==> config.mk <==
export PLATFORM = asap7
export DESIGN_NAME = outarb_flat
export DESIGN_NICKNAME = d
export VERILOG_FILES = /design/src/rtl/outarb_if.sv /design/src/rtl/outarb.sv /design/src/flat_wrapper.sv
export SDC_FILE = /design/constraint.sdc
export NUM_CORES = 1
export LEC_CHECK = 0
export ABC_AREA = 1
export BUFFER_PORTS_ARGS = -buffer_cell BUFx2_ASAP7_75t_R
export CELL_PAD_IN_SITES_DETAIL_PLACEMENT = 1
export CELL_PAD_IN_SITES_GLOBAL_PLACEMENT = 1
export CORE_MARGIN = 0.5
export CORE_UTILIZATION = 39
export CORNER = WC
export CTS_BUF_LIST = BUFx2_ASAP7_75t_R BUFx4_ASAP7_75t_R BUFx8_ASAP7_75t_R
export DETAILED_ROUTE_END_ITERATION = 10
export GPL_TIMING_DRIVEN = 0
export PLACE_DENSITY_LB_ADDON = 0.15
export SLEW_MARGIN = 20
export SYNTH_ARGS = -nofsm -noshare
export SYNTH_HDL_FRONTEND = slang
export SYNTH_SLANG_ARGS = --single-unit
==> constraint.sdc <==
# times in ps, capacitances in fF
create_clock -name clk -period 550 [get_ports clk]
set_input_delay 110 -clock clk [delete_from_list [all_inputs] [get_ports clk]]
set_output_delay 110 -clock clk [all_outputs]
set_load 2 [all_outputs]
==> src/rtl/outarb_if.sv <==
// Signal bundle between the three input channel blocks and one output-port arbiter.
// The slave modport is the arbiter side; the master modport is the channel/link side.

`ifndef OUTARB_DEFS
`define OUTARB_DEFS
`define PORTW         1
`define DATAW         31
`define VCHW          1
`define TYPE_MSB      31
`define TYPE_LSB      30
`define TYPE_HEAD     2'b00
`define TYPE_BODY     2'b01
`define TYPE_TAIL     2'b10
`define TYPE_HEADTAIL 2'b11
`endif

interface outarb_if;
    logic             req_0;
    logic             req_1;
    logic             req_2;
    logic [`PORTW:0]  port_0;
    logic [`PORTW:0]  port_1;
    logic [`PORTW:0]  port_2;
    logic [`DATAW:0]  idata_0;
    logic [`DATAW:0]  idata_1;
    logic [`DATAW:0]  idata_2;
    logic             ivalid_0;
    logic             ivalid_1;
    logic             ivalid_2;
    logic [`VCHW:0]   ivch_0;
    logic [`VCHW:0]   ivch_1;
    logic [`VCHW:0]   ivch_2;
    logic             grt_0;
    logic             grt_1;
    logic             grt_2;
    logic [`DATAW:0]  odata;
    logic             ovalid;
    logic [`VCHW:0]   ovch;
    logic             busy;

    modport slave (
        input  req_0, req_1, req_2,
        input  port_0, port_1, port_2,
        input  idata_0, idata_1, idata_2,
        input  ivalid_0, ivalid_1, ivalid_2,
        input  ivch_0, ivch_1, ivch_2,
        output grt_0, grt_1, grt_2,
        output odata, ovalid, ovch, busy
    );

    modport master (
        output req_0, req_1, req_2,
        output port_0, port_1, port_2,
        output idata_0, idata_1, idata_2,
        output ivalid_0, ivalid_1, ivalid_2,
        output ivch_0, ivch_1, ivch_2,
        input  grt_0, grt_1, grt_2,
        input  odata, ovalid, ovch, busy
    );
endinterface

==> src/rtl/outarb.sv <==
// Output-port switch arbiter and crossbar stage: round-robin packet grant over three inputs,
// one register stage on the output link. Optional stall watchdog under OUTARB_TIMEOUT_EN.

`ifndef OUTARB_DEFS
`define OUTARB_DEFS
`define PORTW         1
`define DATAW         31
`define VCHW          1
`define TYPE_MSB      31
`define TYPE_LSB      30
`define TYPE_HEAD     2'b00
`define TYPE_BODY     2'b01
`define TYPE_TAIL     2'b10
`define TYPE_HEADTAIL 2'b11
`endif

module outarb #(
    parameter int unsigned PORTID = 0
`ifdef OUTARB_TIMEOUT_EN
    ,
    parameter int unsigned TIMEOUT = 15
`endif
) (
    input  logic     clk,
    input  logic     rst_,
    outarb_if.slave  bus
);

    localparam logic [`PORTW:0] PORT_SEL = PORTID[`PORTW:0];

    typedef enum logic [0:0] {
        ST_IDLE = 1'b0,
        ST_BUSY = 1'b1
    } state_t;

    state_t            state_r;
    state_t            state_nxt_s;
    logic [1:0]        owner_r;
    logic [1:0]        owner_nxt_s;
    logic [1:0]        rr_r;
    logic [1:0]        rr_nxt_s;

    logic [2:0]        r_s;
    logic [2:0]        win_s;
    logic              own_req_s;
    logic              own_valid_s;
    logic [`DATAW:0]   own_data_s;
    logic [`VCHW:0]    own_vch_s;
    logic              own_tail_s;
    logic              release_s;
    logic              timeout_s;

    logic [2:0]        grt_r;
    logic [2:0]        grt_nxt_s;
    logic [`DATAW:0]   odata_r;
    logic [`DATAW:0]   odata_nxt_s;
    logic              ovalid_r;
    logic              ovalid_nxt_s;
    logic [`VCHW:0]    ovch_r;
    logic [`VCHW:0]    ovch_nxt_s;
    logic              busy_r;
    logic              busy_nxt_s;

    function automatic logic [2:0] onehot3(input logic [1:0] idx);
        logic [2:0] res;
        case (idx)
            2'd0:    res = 3'b001;
            2'd1:    res = 3'b010;
            2'd2:    res = 3'b100;
            default: res = 3'b000;
        endcase
        return res;
    endfunction

    function automatic logic [1:0] inc3(input logic [1:0] idx);
        logic [1:0] res;
        case (idx)
            2'd0:    res = 2'd1;
            2'd1:    res = 2'd2;
            default: res = 2'd0;
        endcase
        return res;
    endfunction

    // Returns {found, index} of the first requester scanning from ptr with wrap-around.
    function automatic logic [2:0] rr_pick(input logic [2:0] r, input logic [1:0] ptr);
        logic [2:0] res;
        res = 3'b000;
        case (ptr)
            2'd1: begin
                if (r[1])      res = {1'b1, 2'd1};
                else if (r[2]) res = {1'b1, 2'd2};
                else if (r[0]) res = {1'b1, 2'd0};
                else           res = 3'b000;
            end
            2'd2: begin
                if (r[2])      res = {1'b1, 2'd2};
                else if (r[0]) res = {1'b1, 2'd0};
                else if (r[1]) res = {1'b1, 2'd1};
                else           res = 3'b000;
            end
            default: begin
                if (r[0])      res = {1'b1, 2'd0};
                else if (r[1]) res = {1'b1, 2'd1};
                else if (r[2]) res = {1'b1, 2'd2};
                else           res = 3'b000;
            end
        endcase
        return res;
    endfunction

    // Effective requests: only those aimed at this output port count.
    always_comb begin
        r_s[0] = bus.req_0 && (bus.port_0 == PORT_SEL);
        r_s[1] = bus.req_1 && (bus.port_1 == PORT_SEL);
        r_s[2] = bus.req_2 && (bus.port_2 == PORT_SEL);
    end

    // Crossbar select: the current owner's request and flit.
    always_comb begin
        own_req_s   = 1'b0;
        own_valid_s = 1'b0;
        own_data_s  = {(`DATAW+1){1'b0}};
        own_vch_s   = {(`VCHW+1){1'b0}};
        case (owner_r)
            2'd0: begin
                own_req_s   = r_s[0];
                own_valid_s = bus.ivalid_0;
                own_data_s  = bus.idata_0;
                own_vch_s   = bus.ivch_0;
            end
            2'd1: begin
                own_req_s   = r_s[1];
                own_valid_s = bus.ivalid_1;
                own_data_s  = bus.idata_1;
                own_vch_s   = bus.ivch_1;
            end
            2'd2: begin
                own_req_s   = r_s[2];
                own_valid_s = bus.ivalid_2;
                own_data_s  = bus.idata_2;
                own_vch_s   = bus.ivch_2;
            end
            default: begin
                own_req_s   = 1'b0;
                own_valid_s = 1'b0;
                own_data_s  = {(`DATAW+1){1'b0}};
                own_vch_s   = {(`VCHW+1){1'b0}};
            end
        endcase
    end

    assign win_s      = rr_pick(r_s, rr_r);
    assign own_tail_s = own_valid_s &&
                        ((own_data_s[`TYPE_MSB:`TYPE_LSB] == `TYPE_TAIL) ||
                         (own_data_s[`TYPE_MSB:`TYPE_LSB] == `TYPE_HEADTAIL));
    // A dropped request ends the packet just like a tail flit does.
    assign release_s  = own_tail_s || !own_req_s || timeout_s;

`ifdef OUTARB_TIMEOUT_EN
    localparam logic [3:0] TMO_LIMIT = TIMEOUT[3:0];

    logic [3:0] idle_cnt_r;
    logic [3:0] idle_cnt_nxt_s;

    // Stall counter: counts owner cycles without a flit, reset by any flit or by leaving BUSY.
    always_comb begin
        idle_cnt_nxt_s = idle_cnt_r;
        if ((state_r != ST_BUSY) || release_s || own_valid_s) begin
            idle_cnt_nxt_s = 4'd0;
        end else begin
            idle_cnt_nxt_s = idle_cnt_r + 4'd1;
        end
    end

    // Stall counter register.
    always_ff @(posedge clk or posedge rst_) begin
        if (rst_) begin
            idle_cnt_r <= 4'd0;
        end else begin
            idle_cnt_r <= idle_cnt_nxt_s;
        end
    end

    assign timeout_s = (state_r == ST_BUSY) && !own_valid_s && (idle_cnt_r == TMO_LIMIT);
`else
    assign timeout_s = 1'b0;
`endif

    // State, owner and round-robin pointer registers.
    always_ff @(posedge clk or posedge rst_) begin
        if (rst_) begin
            state_r <= ST_IDLE;
            owner_r <= 2'd0;
            rr_r    <= 2'd0;
        end else begin
            state_r <= state_nxt_s;
            owner_r <= owner_nxt_s;
            rr_r    <= rr_nxt_s;
        end
    end

    // Next-state logic: grant from IDLE, release from BUSY and advance the pointer past the owner.
    always_comb begin
        state_nxt_s = state_r;
        owner_nxt_s = owner_r;
        rr_nxt_s    = rr_r;
        case (state_r)
            ST_IDLE: begin
                if (win_s[2]) begin
                    state_nxt_s = ST_BUSY;
                    owner_nxt_s = win_s[1:0];
                end else begin
                    state_nxt_s = ST_IDLE;
                end
            end
            ST_BUSY: begin
                if (release_s) begin
                    state_nxt_s = ST_IDLE;
                    rr_nxt_s    = inc3(owner_r);
                end else begin
                    state_nxt_s = ST_BUSY;
                end
            end
            default: begin
                state_nxt_s = ST_IDLE;
            end
        endcase
    end

    // Output logic: next grant vector, busy flag and the owner's flit for the link register.
    always_comb begin
        grt_nxt_s    = 3'b000;
        odata_nxt_s  = {(`DATAW+1){1'b0}};
        ovalid_nxt_s = 1'b0;
        ovch_nxt_s   = {(`VCHW+1){1'b0}};
        busy_nxt_s   = (state_nxt_s == ST_BUSY);
        if (state_nxt_s == ST_BUSY) begin
            grt_nxt_s = onehot3(owner_nxt_s);
        end else begin
            grt_nxt_s = 3'b000;
        end
        if (state_r == ST_BUSY) begin
            ovch_nxt_s = own_vch_s;
            if (own_valid_s) begin
                odata_nxt_s  = own_data_s;
                ovalid_nxt_s = 1'b1;
            end else begin
                odata_nxt_s  = {(`DATAW+1){1'b0}};
                ovalid_nxt_s = 1'b0;
            end
        end else begin
            ovch_nxt_s   = {(`VCHW+1){1'b0}};
            odata_nxt_s  = {(`DATAW+1){1'b0}};
            ovalid_nxt_s = 1'b0;
        end
    end

    // Registered outputs.
    always_ff @(posedge clk or posedge rst_) begin
        if (rst_) begin
            grt_r    <= 3'b000;
            odata_r  <= {(`DATAW+1){1'b0}};
            ovalid_r <= 1'b0;
            ovch_r   <= {(`VCHW+1){1'b0}};
            busy_r   <= 1'b0;
        end else begin
            grt_r    <= grt_nxt_s;
            odata_r  <= odata_nxt_s;
            ovalid_r <= ovalid_nxt_s;
            ovch_r   <= ovch_nxt_s;
            busy_r   <= busy_nxt_s;
        end
    end

    assign bus.grt_0  = grt_r[0];
    assign bus.grt_1  = grt_r[1];
    assign bus.grt_2  = grt_r[2];
    assign bus.odata  = odata_r;
    assign bus.ovalid = ovalid_r;
    assign bus.ovch   = ovch_r;
    assign bus.busy   = busy_r;

endmodule

==> src/flat_wrapper.sv <==
// flat-port wrapper written by rule: the top's interface ports become plain ports
module outarb_flat 
#(
    parameter int unsigned PORTID = 0

)
  (clk, rst_, bus_req_0, bus_req_1, bus_req_2, bus_port_0, bus_port_1, bus_port_2, bus_idata_0, bus_idata_1, bus_idata_2, bus_ivalid_0, bus_ivalid_1, bus_ivalid_2, bus_ivch_0, bus_ivch_1, bus_ivch_2, bus_grt_0, bus_grt_1, bus_grt_2, bus_odata, bus_ovalid, bus_ovch, bus_busy);
  outarb_if bus_i ();
  input  logic clk;
  input  logic rst_;
  input wire logic [$bits(bus_i.req_0)-1:0] bus_req_0;
  input wire logic [$bits(bus_i.req_1)-1:0] bus_req_1;
  input wire logic [$bits(bus_i.req_2)-1:0] bus_req_2;
  input wire logic [$bits(bus_i.port_0)-1:0] bus_port_0;
  input wire logic [$bits(bus_i.port_1)-1:0] bus_port_1;
  input wire logic [$bits(bus_i.port_2)-1:0] bus_port_2;
  input wire logic [$bits(bus_i.idata_0)-1:0] bus_idata_0;
  input wire logic [$bits(bus_i.idata_1)-1:0] bus_idata_1;
  input wire logic [$bits(bus_i.idata_2)-1:0] bus_idata_2;
  input wire logic [$bits(bus_i.ivalid_0)-1:0] bus_ivalid_0;
  input wire logic [$bits(bus_i.ivalid_1)-1:0] bus_ivalid_1;
  input wire logic [$bits(bus_i.ivalid_2)-1:0] bus_ivalid_2;
  input wire logic [$bits(bus_i.ivch_0)-1:0] bus_ivch_0;
  input wire logic [$bits(bus_i.ivch_1)-1:0] bus_ivch_1;
  input wire logic [$bits(bus_i.ivch_2)-1:0] bus_ivch_2;
  output wire logic [$bits(bus_i.grt_0)-1:0] bus_grt_0;
  output wire logic [$bits(bus_i.grt_1)-1:0] bus_grt_1;
  output wire logic [$bits(bus_i.grt_2)-1:0] bus_grt_2;
  output wire logic [$bits(bus_i.odata)-1:0] bus_odata;
  output wire logic [$bits(bus_i.ovalid)-1:0] bus_ovalid;
  output wire logic [$bits(bus_i.ovch)-1:0] bus_ovch;
  output wire logic [$bits(bus_i.busy)-1:0] bus_busy;
  assign bus_i.req_0 = bus_req_0;
  assign bus_i.req_1 = bus_req_1;
  assign bus_i.req_2 = bus_req_2;
  assign bus_i.port_0 = bus_port_0;
  assign bus_i.port_1 = bus_port_1;
  assign bus_i.port_2 = bus_port_2;
  assign bus_i.idata_0 = bus_idata_0;
  assign bus_i.idata_1 = bus_idata_1;
  assign bus_i.idata_2 = bus_idata_2;
  assign bus_i.ivalid_0 = bus_ivalid_0;
  assign bus_i.ivalid_1 = bus_ivalid_1;
  assign bus_i.ivalid_2 = bus_ivalid_2;
  assign bus_i.ivch_0 = bus_ivch_0;
  assign bus_i.ivch_1 = bus_ivch_1;
  assign bus_i.ivch_2 = bus_ivch_2;
  assign bus_grt_0 = bus_i.grt_0;
  assign bus_grt_1 = bus_i.grt_1;
  assign bus_grt_2 = bus_i.grt_2;
  assign bus_odata = bus_i.odata;
  assign bus_ovalid = bus_i.ovalid;
  assign bus_ovch = bus_i.ovch;
  assign bus_busy = bus_i.busy;
  outarb #(.PORTID(PORTID)) u_core (.clk(clk), .rst_(rst_), .bus(bus_i));
endmodule
==> qor.txt, run 1 <==
outcome -> complete, no violations
post-cts repair resize count -> 0
first-pass GRT wire length -> 1360 µm
M2 WL -> 282 µm
io pins -> 155
reg-to-reg slack, setup -> 166 ps
CTS H-tree depth -> 2
hpwl dp -> 728 µm
Final Cell Area -> 53.9 µm²
CTS Buf Count -> 5
DIE AREA -> 117 µm²
max-capacitance violation count -> 0
CTS root buffer -> BUFx2
register area -> 16.3 µm²
PwrDens -> 6720 nW/µm²
Worst setup EP type -> output pin
fmax -> 2.38 GHz
fin util -> 57.0%
r2r endpoint -> u_core.bus.odata[17]
Clk pwr share -> 10.1%
CORE AREA -> 94.5 µm²
Nets -> 573
Peak VDD IR -> 2.20 mV
CTS Hold Bufs -> 0
part of the power in registers -> 26.1%
slowest CP cell -> DFFASRHQNx1
depth of the most critical reg-to-reg path -> 8
WL final -> 860 µm
post-synthesis sequential area ratio -> 43.5%
combinational power share -> 63.7%
r2r startpoint -> u_core.owner_r[0]
worst-path cell chain -> INVx3 > BUFx2
Rows -> 36
wire length per cell -> 1.62 µm
Mapped Area -> 37.5 µm²
final setup fails -> 0
Slew @ Worst Pin -> 89.9 ps
CP Data Arrival Time -> 311 ps
worst hold path type -> in2async
Iter 0 DRT Violations -> 17
CTS Sinks -> 43
Routability Congestion -> 0.533
Layout Skew -> 10.6 ps
Placement Cell Area -> 53.2 µm²
DIE WIDTH -> 10.8 µm
Initial Util -> 39.7%
FF+latch count, synth -> 43
crit path time final -> 421 ps
Synth warnings -> 1
crit path launch type -> flop
Worst-path clk slew -> 64 ps
syn_area_per_cell -> 0.149 µm²
M4 WL -> 80 µm
share of layout cells above drive strength 1 -> 52.4%
Worst Setup Slack, final -> 129 ps
port buffer count -> 154
DR pass1 iterations -> 3
Worst-Skew Late Latency -> 83 ps
Synth Instances -> 252
GRT Total Usage -> 9.37%
switching fraction of total power -> 41.7%
GRT overflow -> 0
number of distinct library cells after synthesis -> 28
class of the most critical setup path -> reg2out
RSZ-0062 raised after global routing -> false
largest net degree at the start of global routing -> 22
area grow syn2layout -> 43.6%
vias per std cell -> 5.59
Post-CTS Setup Bufs -> 0
leakage -> 0.554 µW
setup tns final -> 0 ps
post-placement cell count -> 522
M3 wire len -> 431 µm
final hold vios -> 0
Pint -> 210 µW
final std cells w/o fill -> 530
# fillers -> 739
critical-path maximum fanout -> 7
DRC -> 0
Die Y-Extent -> 10.8 µm
CTS tree -> done
DRT antenna net count -> 0
vias post-DR -> 2965
Worst path max stage delay -> 135 ps
fin crit share -> 76.5%
max-slew violation count -> 0
total net switching power -> 151 µW
clk buf depth -> 2
Rel. slew slack -> 71.9%
Setup WS pre-CTS -> 183 ps
WP data required -> 440 ps
area of the multi-input gates -> 16.9 µm²
vias in the first global route -> 3202
ant diodes -> 0
[critical path: cells and delay by family, from the launching register on]
kind                   cells  cell delay, ps
flip-flops                 1             135
buffers and inverters      2              92
[cell families (layout without fill, tap and decap cells)]
logic type	Yosys count	in the layout	share of synthesized area (%)
other cells	1	43	0.117
simple gates	65	65	22.7
buf+inv	67	231	11.3
flops	43	43	43.5
compound gates	76	76	22.4
[flip-flops by register name, summed over array words and instances (netlist names)]
name               flops
u_core.bus.odata      32
u_core.grt_r           3
u_core.bus.ovch        2
u_core.owner_r         2
u_core.rr_r            2
u_core.bus.ovalid      1
u_core.state_r         1
[power by group through the flow]
stage          clock network (µW)  logic, µW  registers (µW)
3_5_place_dp                    0        233            96.7
6_report                     36.6        231            94.6
2_1_floorplan                   0        180            95.7
4_1_cts                      37.6        234            94.8
3_3_place_gp                    0        230            96.4
5_1_grt                      39.6        244            95.6
[layout make-up]
type | count | share of cell area, %
Buffer | 14 | 2.90
Clock buffer | 6 | 1.00
Clock inverter | 2 | 0.244
Inverter | 53 | 5.04
Multi-Input combinational cell | 141 | 31.4
Sequential cell | 43 | 30.3
Tap cell | 72 | 3.90
Tie cell | 43 | 3.49
Timing Repair Buffer | 156 | 21.8
[through the flow]
step                      hold WS [ps]  total power (µW)
after CTS                         21.6               366
after global placement            83.1               326
final                             24.7               362
after detailed placement          82.4               330
after global routing              17.9               380
after floorplan                   79.2               275
[worst max-delay path by stage]
stage,depth (start not counted),to,startpoint,slack [ps]
6_report,2,bus_busy,u_core.state_r,129
5_1_grt,2,bus_busy,u_core.state_r,114
4_1_cts,2,bus_busy,u_core.state_r,123
3_5_place_dp,7,u_core.bus.odata[28],u_core.owner_r[1],183
2_1_floorplan,8,u_core.bus.odata[10],u_core.owner_r[0],207
3_3_place_gp,2,u_core.state_r,rst_,163
[Yosys cell counts (all sizes together)]
master | instances | area [µm²]
BUF | 14 | 1.56
NAND3 | 13 | 3.00
NAND2 | 7 | 0.729
AND2 | 35 | 3.18
DFFASRHQN | 43 | 16.3
OA21 | 1 | 0.102
AO21 | 32 | 2.80
NOR3 | 4 | 0.904
AOI21 | 4 | 0.467
NOR2 | 5 | 0.612
INV | 53 | 2.68
AO22 | 33 | 4.33
AND3 | 1 | 0.0875
OAI21 | 6 | 0.700
TIEHI | 1 | 0.0437
[per-layer routing]
layer	vias to the layer above	GRT usage (%)	part of all wire [%]
M7	-	0	0
M3	193	20.3	50
M1	1172	-	-
M6	0	0	0
M5	0	3.66	7.6
M4	90	3.14	9.3
M2	1510	18.6	33
[layout by cell type, fill, tap and decap left out, drive strengths merged]
master and instances:
NAND3 13, NAND2 7, BUF 176, AO22 33, NOR3 4, DFFASRHQN 43
TIEHI 43, NOR2 5, AND3 1, AND2 35, AOI21 4, OAI21 6
AO21 32, OA21 1, INV 55
Power figures use the tool's default switching activity.
==> run 2, diff against run 1 <==
- CORE_UTILIZATION: 39 -> 33
- clock period: 550 -> 380 ps (I/O delays scaled with it)
==> qor.txt, run 2 (synthesized netlist as in run 1, its figures left out) <==
crit path time final -> 375 ps
Initial Util -> 33.6% (-6.0 points)
WP data required -> 444 ps (+4 ps)
vias in the first global route -> 3140 (-1.9%)
hold slack -> 18.6 ps (-6.14 ps)
M3 wire len -> 403 µm (-6.5%)
area of the multi-input gates -> 17.0 µm² (+0.78%)
M4 WL -> 66 µm (-18%)
Rows -> 39 (+8.3%)
depth of the most critical reg-to-reg path -> 8 (unchanged)
commonest non-fill, non-tap cell in the layout -> BUFx2
CTS H-tree depth -> 2 (unchanged)
DRC -> 0 (unchanged)
Rel. slew slack -> 75.7% (+3.8 points)
r2r endpoint -> u_core.grt_r[1]
CP Data Arrival Time -> 439 ps (+128 ps)
max reg flops -> 32 (unchanged)
PwrDens -> 9950 nW/µm² (+48%)
largest net degree at the start of global routing -> 20 (-9.1%)
reg-to-reg slack, setup -> 5 ps (-161 ps)
area grow syn2layout -> 47.4%
critical-path maximum fanout -> 6 (-1)
top sig layer -> M5
CORE AREA -> 111 µm² (+18%)
Worst setup EP type -> flop
CTS Buf Count -> 5 (unchanged)
DIE WIDTH -> 11.7 µm (+7.9%)
Nets -> 581 (+1.4%)
# fillers -> 819 (+11%)
leakage -> 0.584 µW (+5.3%)
worst hold path type -> in2async
port buffer count -> 154 (unchanged)
fin crit share -> 98.7%
final hold vios -> 0 (unchanged)
vias per std cell -> 5.56 (-0.70%)
clk buf depth -> 2 (unchanged)
r2r startpoint -> u_core.owner_r[0]
CTS tree -> done
CTS Sinks -> 43 (unchanged)
DR pass1 iterations -> 3 (unchanged)
ant diodes -> 0 (unchanged)
max-capacitance violation count -> 0 (unchanged)
Iter 0 DRT Violations -> 61 (+44)
DIE AREA -> 136 µm² (+16%)
first-pass GRT wire length -> 1380 µm (+1.4%)
crit path launch type -> flop
GRT overflow -> 0 (unchanged)
Layout Skew -> 9.22 ps (-1.40 ps)
final setup fails -> 0 (unchanged)
wire length per cell -> 1.63 µm (+0.71%)
Routability Congestion -> 0.511 (-4.1%)
io pins -> 155 (unchanged)
WL final -> 889 µm (+3.4%)
max-slew violation count -> 0 (unchanged)
Worst-path clk slew -> 62 ps (-2 ps)
Die Y-Extent -> 11.7 µm (+7.9%)
Worst-Skew Late Latency -> 82 ps (about the same)
commonest non-fill, non-tap cells in the layout -> BUFx2 (167), DFFASRHQNx1 (43), TIEHIx1 (43)
share of layout cells above drive strength 1 -> 53.4% (+1.0 points)
Peak VDD IR -> 3.45 mV (+57%)
Slew @ Worst Pin -> 77.8 ps (-12.0 ps)
RSZ-0062 raised after global routing -> true
CTS root buffer -> BUFx2
fmax -> 2.67 GHz
GRT Total Usage -> 8.03% (-1.3 points)
class of the most critical setup path -> reg2reg
outcome -> complete, no violations
Critical path origin -> u_core.owner_r[0]
hpwl dp -> 736 µm (+1.0%)
register area -> 16.3 µm² (unchanged)
DRT antenna net count -> 0 (unchanged)
Total Power -> 550 µW (+52%)
vias post-DR -> 3022 (+1.9%)
M2 WL -> 331 µm (+17%)
-- run 2: worst max-delay path by stage --
| stage | end | cells past startpoint |
|---|---|---|
| after CTS | u_core.bus.odata[24] | 7 |
| after detailed placement | u_core.bus.odata[7] | 8 |
| after global routing | u_core.grt_r[1] | 8 |
| after floorplan | u_core.bus.odata[10] | 8 |
| final | u_core.grt_r[1] | 8 |
| after global placement | u_core.bus.odata[22] | 7 |
-- run 2: cell type report --
class,instances,area share (%)
Sequential cell,43,29.5
Inverter,53,4.91
Buffer,14,3.32
Timing Repair Buffer,164,22.5
Multi-Input combinational cell,141,30.8
Tap cell,78,4.12
Clock buffer,8,1.42
Tie cell,43,3.40
-- run 2: timing repair --
item,CTS,global route
setup buffers,1,6
pin swaps,0,4
hold endpoints to repair,10,0
gates resized for setup,0,16
setup endpoints to repair,1,30
hold buffers,1,0
-- run 2: power breakdown --
part | switching, µW | internal (µW) | total, µW
Sequential | 11.2 | 124 | 135
Clock | 33.4 | 26.4 | 59.8
Combinational | 177 | 178 | 356
Total | 221 | 328 | 550
-- run 2: critical path: stages (launching register included) --
cell and delay (ps):
DFFASRHQNx1 104, BUFx12 52, BUFx6f 32, NAND3x2 26, NAND3x2 24, NAND3x2 41
NAND3x2 31, INVx4 17, AND2x4 27
-- run 2: metal layers --
metal	global-route usage, %	up-vias
M7	0	-
M2	16.6	1550
M6	0	0
M5	4.68	0
M1	-	1188
M4	2.78	101
M3	15.6	183
-- run 2: metrics by stage --
step | worst slack (ps) | cells | cell area [µm²] | TNS (ps) | utilization (%)
floorplan | 36.9 | 294 | 39.3 | 0 | -
global placement | 14.7 | 526 | 52.8 | 0 | 47.4
detailed placement | 15.3 | 528 | 53.3 | 0 | 47.8
CTS | 2.79 | 538 | 54.2 | 0 | 48.7
global route | -4.88 | 544 | 55.3 | -92.3 | 49.6
finish | 5.08 | 544 | 55.3 | 0 | 49.6
==> run 3, diff against run 2 <==
- CORE_UTILIZATION: 33 -> 32
- CTS_BUF_LIST: BUFx2_ASAP7_75t_R BUFx4_ASAP7_75t_R BUFx8_ASAP7_75t_R -> unset
==> qor.txt, run 3 (synthesized netlist as in run 1, its figures left out) <==
Rows -> 39 (unchanged)
critical-path maximum fanout -> 10 (+4)
Total Power -> 539 µW (-2.0%)
crit path launch type -> flop
Layout Skew -> 4.36 ps (-4.87 ps)
M4 WL -> 84 µm (+27%)
Nets -> 573 (-1.4%)
fin crit share -> 96.7% (-2.0 points)
CTS tree -> done
clk buf depth -> 2 (unchanged)
Die Y-Extent -> 11.8 µm (+1.4%)
Worst path max stage delay -> 108 ps (+4 ps)
WP buf/inv -> 4 (+1)
M3 wire len -> 406 µm (+0.74%)
RSZ-0062 raised after global routing -> true
Worst setup EP type -> flop
post-placement cell count -> 527 (-0.19%)
hpwl dp -> 745 µm (+1.3%)
vias post-DR -> 2928 (-3.1%)
outcome -> complete, no violations
CTS H-tree depth -> 2 (unchanged)
crit path time final -> 367 ps (-7.59 ps)
max-slew violation count -> 0 (unchanged)
Peak VDD IR -> 3.81 mV (+11%)
DIE AREA -> 140 µm² (+2.9%)
PwrDens -> 9940 nW/µm² (-0.17%)
CTS Buf Count -> 5 (unchanged)
slowest CP cell -> DFFASRHQNx1
max-capacitance violation count -> 0 (unchanged)
CORE AREA -> 113 µm² (+1.5%)
DRT antenna net count -> 0 (unchanged)
Worst-path clk slew -> 37 ps (-25 ps)
DIE WIDTH -> 11.8 µm (+1.4%)
Slew @ Worst Pin -> 99.4 ps (+21.5 ps)
max reg flops -> 32 (unchanged)
Worst-Skew Late Latency -> 80 ps (-2 ps)
class of the most critical setup path -> reg2reg
DR pass1 iterations -> 2 (-1)
Routability Congestion -> 0.508 (-0.57%)
Iter 0 DRT Violations -> 48 (-21%)
CP Data Arrival Time -> 420 ps (-19 ps)
CTS Sinks -> 43 (unchanged)
worst-path cell chain -> BUFx12f > INVx8 > NAND3x2 > NAND3x2 > NAND2x1 > INVx2 > BUFx4f > AND2x2
Initial Util -> 33.1% (-0.51 points)
final setup fails -> 0 (unchanged)
CTS root buffer -> BUFx4
WL final -> 889 µm (unchanged)
WP data required -> 433 ps (-11 ps)
area grow syn2layout -> 44.7%
crit-path most repeated cell -> NAND3x2
vias per std cell -> 5.47 (-1.5%)
first-pass GRT wire length -> 1400 µm (+1.6%)
vias in the first global route -> 3119 (-0.67%)
Rel. slew slack -> 68.9% (-6.7 points)
CP delay by family, top -> buffers and inverters
commonest non-fill, non-tap cell in the layout -> BUFx2
M2 WL -> 324 µm (-2.1%)
commonest non-fill, non-tap cells in the layout -> BUFx2 (160), DFFASRHQNx1 (43), TIEHIx1 (43)
largest net degree at the start of global routing -> 25 (+25%)
GRT Total Usage -> 8.03% (about the same)
wire length per cell -> 1.66 µm (+1.7%)
worst hold path type -> in2async
io pins -> 155 (unchanged)
DRC -> 0 (unchanged)
GRT overflow -> 0 (unchanged)
final std cells w/o fill -> 535 (-1.7%)
final hold vios -> 0 (unchanged)
ant diodes -> 0 (unchanged)
port buffer count -> 154 (unchanged)
leakage -> 0.562 µW (-3.8%)
CTS Hold Bufs -> 0 (-1)
share of layout cells above drive strength 1 -> 52.3% (-1.1 points)
fmax -> 2.72 GHz (+2.1%)
## run 3: report_power, final
group / switching, µW / internal [µW] / total, µW
Sequential: 11.8 / 124 / 136
Clock: 31.9 / 34.1 / 66.1
Combinational: 173 / 164 / 337
Total: 217 / 322 / 539
## run 3: final timing paths
kind	from	end	slack [ps]	cells past startpoint
max	u_core.owner_r[0]	u_core.bus.odata[29]	13	8
min	rst_	u_core.bus.odata[14]	9	2
max reg2reg	u_core.owner_r[0]	u_core.bus.odata[29]	13	8
min reg2reg	u_core.rr_r[0]	u_core.rr_r[0]	84	1
max in group asynchronous	rst_	u_core.rr_r[0]	273	3
min in group clk	bus_idata_2[6]	u_core.bus.odata[6]	45	3
## run 3: final cells by class
class | count | area, µm²
Timing Repair Buffer | 156 | 11.6
Tie cell | 43 | 1.88
Buffer | 14 | 1.68
Tap cell | 78 | 2.27
Multi-Input combinational cell | 141 | 16.9
Inverter | 53 | 2.71
Fill cell | 791 | 58.9
Sequential cell | 43 | 16.3
Clock buffer | 7 | 0.889
## run 3: metal layers
layer / GRT usage [%] / vias up / share of wire [%]
M7: 0 / - / 0
M6: 0 / 0 / 0
M5: 3.73 / 2 / 8.3
M4: 3.15 / 87 / 9.4
M3: 16.0 / 178 / 46
M2: 16.8 / 1489 / 36
M1: - / 1172 / -
## run 3: worst reg2reg max path: stages (launching register included)
cell	delay (ps)
DFFASRHQNx1	108
BUFx12f	44
INVx8	20
NAND3x2	17
NAND3x2	31
NAND2x1	22
INVx2	26
BUFx4f	40
AND2x2	33
## run 3: timing repair
item                       CTS  global route
pin swaps                    0             1
setup buffers                1             0
resized for setup            0             4
setup endpoints to repair    1            25
## run 3: through the flow
step	cell area [µm²]	setup TNS, ps	hold slack (ps)	setup WS [ps]	util, %
finish	54.3	0	9.47	12.7	48.0
detailed placement	53.2	0	83.6	13.1	47.0
global placement	52.8	0	82.8	14.6	46.7
floorplan	39.3	0	79.2	36.9	-
global route	54.3	-72.6	8.28	-3.50	48.0
CTS	54.2	0	8.50	6.94	47.9
